### src/rtl/sr_latch_driver.sv
// sr_latch_driver: drives S/R of an external NOR SR latch with one clean pulse per
// request, then confirms the new level through synchronised Q feedback.
// Ports:
//   clk, rst_n           clock, asynchronous active-low reset
//   req_valid, req_level request handshake; level 1 = set (S pulse), 0 = clear (R pulse)
//   req_ready            high only while IDLE
//   S, R                 registered latch drives, never high together
//   Q_fb                 latch Q, asynchronous to clk
//   busy                 high outside IDLE
//   done, err            one-cycle completion pulse; err marks a feedback timeout
//   level_q              last confirmed latch level
module sr_latch_driver #(
  parameter int PULSE_W = 4,
  parameter int GAP_W   = 2,
  parameter int TIMEOUT = 16
) (
  input  logic clk,
  input  logic rst_n,
  input  logic req_valid,
  input  logic req_level,
  output logic req_ready,
  output logic S,
  output logic R,
  input  logic Q_fb,
  output logic busy,
  output logic done,
  output logic err,
  output logic level_q
);
  localparam int MAX_PG = (PULSE_W > GAP_W) ? PULSE_W : GAP_W;
  localparam int MAX_C  = (MAX_PG > TIMEOUT) ? MAX_PG : TIMEOUT;
  localparam int CW     = $clog2(MAX_C + 1);
  typedef enum logic [1:0] {IDLE, PULSE, GAP, CHECK} state_t;
  state_t          r_state;
  logic            r_lvl;
  logic            r_q_meta;
  logic            r_q_sync;
  logic [CW-1:0]   r_cnt;
  logic            w_accept;
  assign req_ready = (r_state == IDLE);
  assign busy      = (r_state != IDLE);
  assign w_accept  = req_valid & req_ready;
  // One counter serves all three timed phases; each phase entry zeroes it.
  // The CHECK timeout fires on the TIMEOUT-th consecutive mismatch.
  always_ff @(posedge clk or negedge rst_n) begin
    if (!rst_n) begin
      r_state  <= IDLE;
      r_lvl    <= 1'b0;
      r_q_meta <= 1'b0;
      r_q_sync <= 1'b0;
      r_cnt    <= '0;
      S        <= 1'b0;
      R        <= 1'b0;
      done     <= 1'b0;
      err      <= 1'b0;
      level_q  <= 1'b0;
    end else begin
      r_q_meta <= Q_fb;
      r_q_sync <= r_q_meta;
      done     <= 1'b0;
      err      <= 1'b0;
      case (r_state)
        IDLE: if (w_accept) begin
          r_lvl <= req_level;
          if (req_level == r_q_sync) begin
            done    <= 1'b1;
            level_q <= req_level;
          end else begin
            r_state <= PULSE;
            r_cnt   <= '0;
            S       <= req_level;
            R       <= ~req_level;
          end
        end
        PULSE: if (r_cnt == CW'(PULSE_W - 1)) begin
          S       <= 1'b0;
          R       <= 1'b0;
          r_cnt   <= '0;
          r_state <= (GAP_W == 0) ? CHECK : GAP;
        end else begin
          r_cnt <= r_cnt + 1'b1;
        end
        GAP: if (r_cnt == CW'(GAP_W - 1)) begin
          r_cnt   <= '0;
          r_state <= CHECK;
        end else begin
          r_cnt <= r_cnt + 1'b1;
        end
        CHECK: if (r_q_sync == r_lvl) begin
          done    <= 1'b1;
          level_q <= r_lvl;
          r_cnt   <= '0;
          r_state <= IDLE;
        end else if (r_cnt == CW'(TIMEOUT - 1)) begin
          done    <= 1'b1;
          err     <= 1'b1;
          r_cnt   <= '0;
          r_state <= IDLE;
        end else begin
          r_cnt <= r_cnt + 1'b1;
        end
      endcase
    end
  end
endmodule

### config.mk
export PLATFORM = asap7
export DESIGN_NAME = sr_latch_driver
export DESIGN_NICKNAME = d
export VERILOG_FILES = /design/src/rtl/sr_latch_driver.sv
export SDC_FILE = /design/constraint.sdc
export NUM_CORES = 1
export LEC_CHECK = 0
export ABC_CLOCK_PERIOD_IN_PS = 260
export BUFFER_PORTS_ARGS = -buffer_cell BUFx2_ASAP7_75t_R
export CELL_PAD_IN_SITES_DETAIL_PLACEMENT = 1
export CELL_PAD_IN_SITES_GLOBAL_PLACEMENT = 1
export CORE_MARGIN = 2
export CORE_UTILIZATION = 45
export CORNER = TC
export CTS_CLUSTER_DIAMETER = 8
export DETAILED_ROUTE_END_ITERATION = 8
export GPL_TIMING_DRIVEN = 0
export HOLD_SLACK_MARGIN = 2.0
export MAX_ROUTING_LAYER = M5
export PLACE_DENSITY_LB_ADDON = 0.1
export SLEW_MARGIN = 0
export SYNTH_ARGS = -nofsm -noshare
export SYNTH_HDL_FRONTEND = slang
export SYNTH_SLANG_ARGS = --single-unit
export TNS_END_PERCENT = 30
### constraint.sdc
# times in ps, capacitances in fF
create_clock -name clk -period 260 [get_ports clk]
set_clock_uncertainty 10 [all_clocks]
set_input_delay 13 -clock clk [delete_from_list [all_inputs] [get_ports clk]]
set_output_delay 13 -clock clk [all_outputs]
set_load 3 [all_outputs]
Word level (Yosys, flattened, before mapping)
Index checks and enable logic that the tools add are counted.
Storage, ports and cells
  bits in registers: 15
  logic and storage cells: 69
  bits of input ports: 5
Operators by class
  muxes and demuxes: 32
  add/subtract/negate cells: 1
  bitwise gates (word level): 2
  equal/unequal tests: 15
  reduce and logical (&&, ||, !) cells: 9
Operators with widths (count)
  $mux 5: 6
  $pmux 5 s4: 1
  $mux 1: 14
  $mux 2: 6
  $ne 2x2->1 const B: 4
  $pmux 1 s2: 4
  $pmux 2 s4: 1
  $reduce_and 4->1: 2
  $reduce_bool 2->1: 3
  $add 5x1->5 const B: 1
  $eq 5x1->1 const B: 1
  $eq 5x2->1 const B: 1
  $eq 5x4->1 const B: 1
  $reduce_and 5->1: 1
  $eq 2x2->1 const B: 2
  $ne 2x1->1 const B: 2
  $reduce_and 2->1: 2
  $ne 3x3->1 const B: 1
  $eq 1x1->1: 2
  $eq 2x1->1 const B: 1
  $logic_not 2->1: 1
  $and 1x1->1: 1
  $not 1->1: 1

Depth between registers and ports, before layout
Gate-level depths: netlist (run 1).
  word-level depth: 4
  gate-level depth with buffers: 6
  mapped depth without buffers: 5

Worst setup path before layout (run 1)
No wires, ideal clock.
  kind: reg2reg
  start: register r_cnt[3]
  end: register r_cnt[4]
  arrival: 210.2 ps
  slack: 31.3 ps
  required time: 241.5 ps
  buffers on the path: 0
  library setup time: 8.5 ps
  stages on the path, launching flop included: 5
  path through: DFFASRHQNx1 -> OR4x1 -> OA211x2 -> OA21x2 -> AO21x1
On the way
  cells in the longest elaborated chain, start to end: 4
RTL lines
  start: declaration: line 38  | logic [CW-1:0] r_cnt;
  start signal: assignment: line 81  | r_cnt <= r_cnt + 1'b1;
  start signal: assignment: line 87  | r_cnt <= r_cnt + 1'b1;
  start signal: assignment: line 100  | r_cnt <= r_cnt + 1'b1;
  $add 5x1->5 or $eq 5x4->1 (tied branches)
  $mux 5: line 94  | end else if (r_cnt == CW'(TIMEOUT - 1)) begin
  $mux 5: line 89  | CHECK: if (r_q_sync == r_lvl) begin
  $pmux 5 s4 (*): line 62  | case (r_state)
Every way passes the cells marked *; elsewhere a longest branch is shown, timed or not.
A chain may end at the register's enable or synchronous reset.

Worst setup path after layout (run 1)
  start: register r_cnt[0]
  end: register r_cnt[4]
Same word-level chain as after synthesis.

==> reports/metrics.yaml, run 1 <==
sta:
  slew_headroom: 0.791
  setup_viol: 0
  tns_ps: 0
  worst_pin_slew_ps: 66.8
  hold_viol: 0
  finalCritPeriodShare: 0.926
  maxSlewViolCount: 0
  final.min_clock_period_ps: 241
  rsz0062_at_grt: "false"
  timing.hold.ws_ps: 6.07
  maxClockFrequency_ghz: 4.16
worst_hold_path:
  hold_path.class: "input pin to asynchronous set/reset pin"
synthesis:
  yosysTopAreaCell: "DFFASRHQNx1"
  yosys_register_bits: 15
  ys_warn_count: 1
  synth_cell_type_count: 28
  yosys.area_share.simple: 0.200
  synth_adder_area_share: 0
  synth_xor_area_frac: 0.0489
  netlist_area_sq_um: 13.1
  synth_top_area_share: 0.434
  ys_seq_area_frac: 0.434
  syn_area_per_cell_sq_um: 0.142
  synth_area_leaders: "DFFASRHQNx1 (43%), AND2x2 (4.7%), INVx1 (4.7%)"
  syn_inst: 92
  synth_comb_area_leader: "compound AO/OA/AOI/OAI gates"
  synth_compound_area_frac: 0.236
power_and_ir_drop:
  p_leak_nw: 10.9
  p_int_mw: 0.232
  p_per_area_nw_per_um2: 24300
  seq_power_share: 0.268
  clockPowerShare: 0.093
  p_total_mw: 0.405
  ir_drop_mv: 10.2
  switching_power_mw: 0.173
  p_sw_frac: 0.427
  combPwrFrac: 0.639
worst_setup_path:
  path_cells: "OR4x1 -> OA211x2 -> OA21x2 -> AO21x1"
  cp.arrival_ps: 271
  path_buf_inv: 0
  crit_family: "compound AO/OA/AOI/OAI gates"
  crit_path_top_delay_cell: "DFFASRHQNx1"
  path_class: "flip-flop to flip-flop"
  worst_setup_path_start_kind: "flip-flop"
  crit_path_end_kind: "flip-flop"
  worstPathMaxFanout: 7
  required_ps: 290
  crit_path_max_incr_delay_ps: 83
global_routing:
  grt_max_degree: 16
  m2_usage: 0.0709
  grt_use_m4: 0.0152
  grt_pass1_vias: 948
  globalRoute.busiestLayer: "M3"
  track_usage: 0.0511
  grt_pass1_wl_um: 433
  gr-total-overflow: 0
  gr-usage-m3: 0.0859
routing:
  ant_nets: 0
  drt-total-wl_um: 272
  drt-initial-drc-count: 24
  vias: 927
  drc: 0
  first_pass_iters: 3
  viasPerCell: 5.49
  wl_per_cell_um: 1.61
floorplanning:
  ios: 12
  dieArea_sq_um: 88.3
  dieWidth_um: 9.40
  start_util: 0.483
  core_area_sq_um: 27.1
  fp.dieH_um: 9.40
  num_rows: 19
layout:
  final_cell_mix: "BUFx2 (25), DFFASRHQNx1 (15), TIEHIx1 (15), INVx1 (14), AND2x2 (7)"
  instances_no_fill: 169
  fillers: 213
  multi_input_area_sq_um: 6.36
  area_growth_pct: 27.0
  final_area_sq_um: 16.7
  fin_nets: 137
  regArea_sq_um: 5.69
  layout_commonest_cell: "BUFx2"
  drive_gt1_frac: 0.420
  diodes: 0
place:
  dp.cells: 155
  hpwl_um: 207
  place_area_sq_um: 15.6
  io_buffers: 11
  gp_congestion: 0.534
clocking:
  cts_buffers: 3
  cts_tree: "built"
  htree_levels: 1
  clk_latency_ps: 43
  cts_sinks: 15
  cts_resized: 0
  path_clk_slew_ps: 27
  root_buffer: "BUFx2"
  cts_max_path_buffers: 2
run_status:
  status: "completed"
job:
  cap_violations: 0
-- metal layers --
metal / routed length, um / vias to the layer above
M7: 0 / -
M6: 0 / 0
M5: 14 / 0
M4: 15 / 11
M3: 144 / 34
M2: 98 / 511
M1: - / 371
-- cells by family after synthesis --
group / count (synthesis)
other: 1
DFF: 15
AOI/OAI and AO/OA: 27
and+or+nand+nor: 28
xor gates and xnor gates: 4
buffers and inverters: 17
-- final timing paths --
check	from	to	slack, ps	cells after the start
worst max-delay path	r_cnt[0]	r_cnt[4]	19	4
worst max register to register	r_cnt[0]	r_cnt[4]	19	4
max in group asynchronous	rst_n	r_q_meta	211	4
worst min register to register	r_q_meta	r_q_sync	37	1
worst min-delay path	rst_n	done	6	4
min in group clk	Q_fb	r_q_meta	11	4
-- repair_timing --
item	in CTS	in global routing
setup buffers	0	0
hold endpoints to repair	19	0
hold buffers	10	0
-- final cells by class --
| type | count | share of cell area |
|---|---|---|
| Buffer | 2 | 0.0175 |
| Clock buffer | 4 | 0.0175 |
| Inverter | 15 | 0.0438 |
| Multi-Input combinational cell | 59 | 0.382 |
| Sequential cell | 15 | 0.342 |
| Tap cell | 38 | 0.0665 |
| Tie cell | 15 | 0.0394 |
| Timing Repair Buffer | 21 | 0.0919 |
-- synthesized netlist by cell type, drive strengths merged --
cell / n
AO221: 1
OR2: 3
OR4: 1
AND4: 2
OR3: 4
AO21: 8
OAI21: 3
AND3: 1
NAND2: 4
NAND3: 1
AND2: 7
AOI211: 1
XOR2: 3
OAI22: 1
AOI21: 1
TIEHI: 1
INV: 15
XNOR2: 1
NOR2: 5
OA211: 3
OA21: 6
AO32: 2
AO211: 1
BUF: 2
DFFASRHQN: 15
-- registers in the layout (all words and copies together), names as in the netlist --
signal and cells:
r_state 2, level_q 1, S 1, r_q_sync 1, r_lvl 1, r_q_meta 1, r_cnt 5, done 1
R 1, err 1
-- stage by stage --
stage	utilization	worst slack [ps]
2_1_floorplan	-	31.3
3_3_place_gp	0.576	22.8
3_5_place_dp	0.576	21.7
4_1_cts	0.613	20.0
5_1_grt	0.613	15.4
6_report	0.613	19.3
-- worst reg2reg max path, stage delays in order (launching register included) --
cell         delay [ps]
DFFASRHQNx1          83
OR4x1                56
OA211x2              43
OA21x2               24
AO21x1               22
-- power by group through the flow --
stage / clock network (mW) / registers, mW / logic, mW
floorplan: 0 / 0.108 / 0.216
global placement: 0 / 0.110 / 0.251
detailed placement: 0 / 0.111 / 0.254
CTS: 0.0387 / 0.109 / 0.260
global route: 0.0410 / 0.110 / 0.270
finish: 0.0377 / 0.109 / 0.259
No activity file was read; power rests on OpenSTA's default activity.
==> run 2: changes to the inputs <==
--- a/config.mk
+++ b/config.mk
@@ -10,7 +10,7 @@
 export CELL_PAD_IN_SITES_DETAIL_PLACEMENT = 1
 export CELL_PAD_IN_SITES_GLOBAL_PLACEMENT = 1
 export CORE_MARGIN = 2
-export CORE_UTILIZATION = 45
+export CORE_UTILIZATION = 30
 export CORNER = TC
 export CTS_CLUSTER_DIAMETER = 8
 export DETAILED_ROUTE_END_ITERATION = 8
==> reports/metrics.yaml, run 2 (same netlist as run 1, synthesis figures left out) <==
clocking:
  postCtsSetupBuffers: 0  # unchanged
  root_buffer: "BUFx2"
  cts_resized: 0  # unchanged
  path_clk_slew_ps: 30  # +3 ps
  cts_sinks: 15  # unchanged
  cts_max_path_buffers: 2  # unchanged
  htree_levels: 1  # unchanged
  clk_latency_ps: 45  # +2 ps
  cts_buffers: 3  # unchanged
  cts_tree: "built"
layout:
  layout_commonest_cell: "BUFx2"
  fillers: 268  # +26%
  diodes: 0  # unchanged
  largest-register: "r_cnt"
  fin_util: 0.419  # -0.194
  top_regs: "r_cnt: 5 flops, r_state: 2 flops"
  drive_gt1_frac: 0.420  # unchanged
  final_cell_mix: "BUFx2 (24), DFFASRHQNx1 (15), TIEHIx1 (15), INVx1 (14), AND2x2 (7)"
  largest_register_ff_count: 5  # unchanged
  area_growth_pct: 29.8
  instances_no_fill: 177  # +4.7%
  fin_nets: 137  # unchanged
routing:
  drc: 0  # unchanged
  viasPerCell: 5.29  # -3.6%
  wl_m3_um: 121  # -16%
  drt-initial-drc-count: 7  # -71%
  wl_m2_um: 107  # +9.2%
  first_pass_iters: 2  # -1
  vias: 936  # +0.97%
  m4_length_um: 22  # +47%
  wl_per_cell_um: 1.47  # -8.4%
  ant_nets: 0  # unchanged
  drt-total-wl_um: 261  # -4.0%
sta:
  final.min_clock_period_ps: 240  # -0.650 ps
  maxClockFrequency_ghz: 4.17  # +0.27%
  rsz0062_at_grt: "false"
  finalCritPeriodShare: 0.923  # -0.00250
  maxSlewViolCount: 0  # unchanged
  worst_pin_slew_ps: 67.9  # +1.07 ps
  tns_ps: 0  # unchanged
  setup_viol: 0  # unchanged
  slew_headroom: 0.788  # -0.00334
  setup_ws_ps: 20.0  # +0.650 ps
  hold_viol: 0  # unchanged
global_routing:
  track_usage: 0.0382  # -0.0129
  gr-total-overflow: 0  # unchanged
  grt_max_degree: 16  # unchanged
  grt_pass1_vias: 919  # -3.1%
  grt_pass1_wl_um: 425  # -1.8%
floorplanning:
  fp.dieH_um: 10.6  # +13%
  dieArea_sq_um: 113  # +27%
  num_rows: 23  # +4
  dieWidth_um: 10.6  # +13%
  start_util: 0.323  # -0.160
  ios: 12  # unchanged
  core_area_sq_um: 40.6  # +49%
worst_setup_path:
  crit_family: "compound AO/OA/AOI/OAI gates"
  crit_path_end_kind: "flip-flop"
  path_cells: "OR4x1 -> OA211x2 -> OA21x2 -> AO21x1"
  crit_path_max_incr_delay_ps: 85  # +2 ps
  path_buf_inv: 0  # unchanged
  timing.rr.start: "r_cnt[3]"
  crit_path_top_delay_cell: "DFFASRHQNx1"
  critPathLaunch: "r_cnt[3]"
  worst_setup_path_start_kind: "flip-flop"
  cp.arrival_ps: 275  # +4 ps
  path_class: "flip-flop to flip-flop"
  worstPathMaxFanout: 5  # -2
  required_ps: 295  # +5 ps
place:
  gp_congestion: 0.522  # -2.3%
  io_buffers: 11  # unchanged
  dp.cells: 163  # +5.2%
  hpwl_um: 205  # -0.77%
  dp_slack_ps: 22.2  # +0.504 ps
power_and_ir_drop:
  p_total_mw: 0.416  # +2.7%
  p_per_area_nw_per_um2: 24500  # +0.47%
  p_leak_nw: 11.2  # +2.2%
  ir_drop_mv: 4.48  # -56%
worst_hold_path:
  hold_path.class: "input pin to asynchronous set/reset pin"
run_status:
  status: "completed"
job:
  cap_violations: 0  # unchanged
-- run 2: changes by cell type in the layout (fill, tap and decap cells not counted) --
cell,delta
BUFx2,-1
BUFx10,+1
-- run 2: worst paths after layout --
check / slack [ps] / depth (start not counted) / end
worst max-delay path: 20 / 4 / r_cnt[4]
worst min-delay path: 4 / 4 / level_q
worst max register to register: 20 / 4 / r_cnt[4]
worst min register to register: 37 / 1 / r_q_sync
max in group asynchronous: 211 / 4 / r_cnt[0]
min in group clk: 5 / 4 / r_q_meta
-- run 2: power by group --
part	total, mW	internal (mW)	leakage, nW	switching, mW
logic	0.257	0.126	8.19	0.131
registers	0.108	0.0905	2.46	0.0175
clock network	0.0514	0.0279	0.512	0.0234
-- run 2: area by class of cell --
type                            count  area [sq um]  area share
Buffer                              2         0.292      0.0171
Clock buffer                        4         0.423      0.0248
Inverter                           15         0.729      0.0428
Multi-Input combinational cell     59          6.36       0.374
Sequential cell                    15          5.69       0.334
Tap cell                           46          1.34      0.0788
Tie cell                           15         0.656      0.0386
Timing Repair Buffer               21          1.53      0.0900
-- run 2: tightest hold or removal path, delay by kind of cell --
family | cells | cell delay, ps
buf+inv | 4 | 83
-- run 2: layer usage --
metal | up-vias | global-route usage | part of all wire
M2 | 527 | 0.0607 | 0.41
M1 | 371 | - | -
M7 | - | - | 0
M5 | 0 | 0.0111 | 0.038
M3 | 29 | 0.0583 | 0.46
M6 | 0 | - | 0
M4 | 9 | 0.0130 | 0.084
-- run 2: through the flow --
| stage | instance area, sq um | hold WS (ps) |
|---|---|---|
| 3_5_place_dp | 15.9 | 8.59 |
| 4_1_cts | 17.0 | 3.27 |
| 2_1_floorplan | 13.7 | -18.2 |
| 5_1_grt | 17.0 | 2.47 |
| 6_report | 17.0 | 4.36 |
| 3_3_place_gp | 15.9 | 8.55 |
-- run 2: what timing repair did --
action,in CTS,in global routing
endpoints found under the hold margin,19,0
endpoints found under the setup margin,0,0
hold buffers,10,0
==> run 3: changes to the inputs <==
--- a/config.mk
+++ b/config.mk
@@ -5,7 +5,7 @@
 export SDC_FILE = /design/constraint.sdc
 export NUM_CORES = 1
 export LEC_CHECK = 0
-export ABC_CLOCK_PERIOD_IN_PS = 260
+export ABC_CLOCK_PERIOD_IN_PS = 311
 export BUFFER_PORTS_ARGS = -buffer_cell BUFx2_ASAP7_75t_R
 export CELL_PAD_IN_SITES_DETAIL_PLACEMENT = 1
 export CELL_PAD_IN_SITES_GLOBAL_PLACEMENT = 1
==> constraint.sdc (replaced) <==
# times in ps, capacitances in fF
create_clock -name clk -period 311 [get_ports clk]
set_clock_uncertainty 10 [all_clocks]
set_input_delay 15.55 -clock clk [delete_from_list [all_inputs] [get_ports clk]]
set_output_delay 15.55 -clock clk [all_outputs]
set_load 3 [all_outputs]
==> reports/metrics.yaml, run 3 (same netlist as run 1, synthesis figures left out) <==
layout:
  fin_util: 0.416  # -0.00359
  area_growth_pct: 28.7
  largest-register: "r_cnt"
  largest_register_ff_count: 5  # unchanged
  fin_nets: 135  # -1.5%
  fillers: 265  # -1.1%
  instances_no_fill: 175  # -1.1%
  drive_gt1_frac: 0.411  # -0.00899
  final_cell_mix: "BUFx2 (22), DFFASRHQNx1 (15), TIEHIx1 (15), INVx1 (14), AND2x2 (7)"
  top_regs: "r_cnt: 5 flops, r_state: 2 flops"
  diodes: 0  # unchanged
  layout_commonest_cell: "BUFx2"
sta:
  setup_ws_ps: 72.3  # +52.3 ps
  tns_ps: 0  # unchanged
  finalCritPeriodShare: 0.768  # -0.156
  setup_viol: 0  # unchanged
  maxClockFrequency_ghz: 4.19  # +0.55%
  hold_viol: 0  # unchanged
  timing.hold.ws_ps: 4.71  # +0.348 ps
  final.min_clock_period_ps: 239  # -1.32 ps
  rsz0062_at_grt: "false"
  maxSlewViolCount: 0  # unchanged
  worst_pin_slew_ps: 66.9  # -0.937 ps
  slew_headroom: 0.791  # +0.00293
floorplanning:
  dieArea_sq_um: 113  # unchanged
  num_rows: 23  # unchanged
  fp.dieH_um: 10.6  # unchanged
  core_area_sq_um: 40.6  # unchanged
  dieWidth_um: 10.6  # unchanged
  start_util: 0.323  # unchanged
  ios: 12  # unchanged
worst_setup_path:
  cp.arrival_ps: 274  # about the same
  timing.rr.start: "r_cnt[3]"
  crit_path_end_kind: "flip-flop"
  r2r_end: "r_cnt[4]"
  reg2reg_depth: 4  # unchanged
  worstPathMaxFanout: 5  # unchanged
  worst_setup_path_start_kind: "flip-flop"
  reg2reg_slack_ps: 72  # +52 ps
  required_ps: 346  # +51 ps
  path_class: "flip-flop to flip-flop"
place:
  hpwl_um: 205  # unchanged
  io_buffers: 11  # unchanged
  dp_slack_ps: 73.2  # +51.0 ps
  dp.cells: 163  # unchanged
  gp_congestion: 0.522  # unchanged
global_routing:
  grt_pass1_vias: 906  # -1.4%
  gr-total-overflow: 0  # unchanged
  track_usage: 0.0382  # -0.0000816
  grt_max_degree: 16  # unchanged
  grt_pass1_wl_um: 424  # -0.24%
routing:
  drt-total-wl_um: 258  # -1.1%
  ant_nets: 0  # unchanged
  first_pass_iters: 2  # unchanged
  viasPerCell: 5.25  # -0.69%
  drc: 0  # unchanged
  wl_per_cell_um: 1.47  # about the same
  drt-initial-drc-count: 5  # -2
  vias: 919  # -1.8%
power_and_ir_drop:
  p_leak_nw: 11.0  # -1.2%
  p_per_area_nw_per_um2: 20600  # -16%
  ir_drop_mv: 3.75  # -16%
worst_hold_path:
  hold_path.class: "input pin to flip-flop"
  whs_endpoint: "r_cnt[3]"
  min_from: "req_valid"
  holdPathStages: 4
clocking:
  cts_sinks: 15  # unchanged
  clk_latency_ps: 45  # about the same
  postCtsSetupBuffers: 0  # unchanged
  path_clk_slew_ps: 30  # about the same
  htree_levels: 1  # unchanged
  cts_max_path_buffers: 2  # unchanged
  root_buffer: "BUFx2"
  cts_tree: "built"
  cts_buffers: 3  # unchanged
run_status:
  status: "completed"
job:
  cap_violations: 0  # unchanged
run 3: final cells by class:
class,count,area [sq um],area share
flip-flops and latches,15,5.69,0.337
tie cells,15,0.656,0.0389
repair buffers,19,1.39,0.0821
multi-input cells,59,6.36,0.377
inverters,15,0.729,0.0432
plain buffers,2,0.292,0.0173
well taps,46,1.34,0.0795
clock buffers,4,0.423,0.0251
run 3: critical path, stage by stage (launching register included):
cell         delay [ps]
DFFASRHQNx1          84
OR4x1                56
OA211x2              42
OA21x2               24
AO21x1               23
run 3: layer usage:
| layer | wire [um] | share of wire | global-route usage |
|---|---|---|---|
| M2 | 107 | 0.41 | 0.0607 |
| M3 | 119 | 0.46 | 0.0580 |
| M4 | 20 | 0.078 | 0.0130 |
| M5 | 10 | 0.039 | 0.0111 |
| M6 | 0 | 0 | - |
| M7 | 0 | 0 | - |
run 3: report_power, final:
part           leakage (nW)  switching [mW]  internal (mW)
clock                 0.512          0.0197         0.0234
combinational          8.06           0.109          0.105
sequential             2.46          0.0147         0.0756
run 3: how the worst max path moves through the flow:
stage | start | to | slack (ps)
after floorplan | r_cnt[3] | r_cnt[4] | 82
after global placement | r_cnt[3] | r_cnt[4] | 73
after detailed placement | r_cnt[3] | r_cnt[4] | 73
after CTS | r_cnt[3] | r_cnt[4] | 71
after global routing | r_cnt[3] | r_cnt[4] | 65
final | r_cnt[3] | r_cnt[4] | 72
run 3: metrics by stage:
stage	power [mW]	cell area, sq um
after floorplan	0.271	13.7
after global placement	0.303	15.9
after detailed placement	0.305	15.9
after CTS	0.352	16.9
after global routing	0.363	16.9
final	0.348	16.9
run 3: what timing repair did:
item                      in CTS  in global routing
hold buffers                   8                  0
gates resized for setup        0                  0
hold endpoints to repair      18                  0
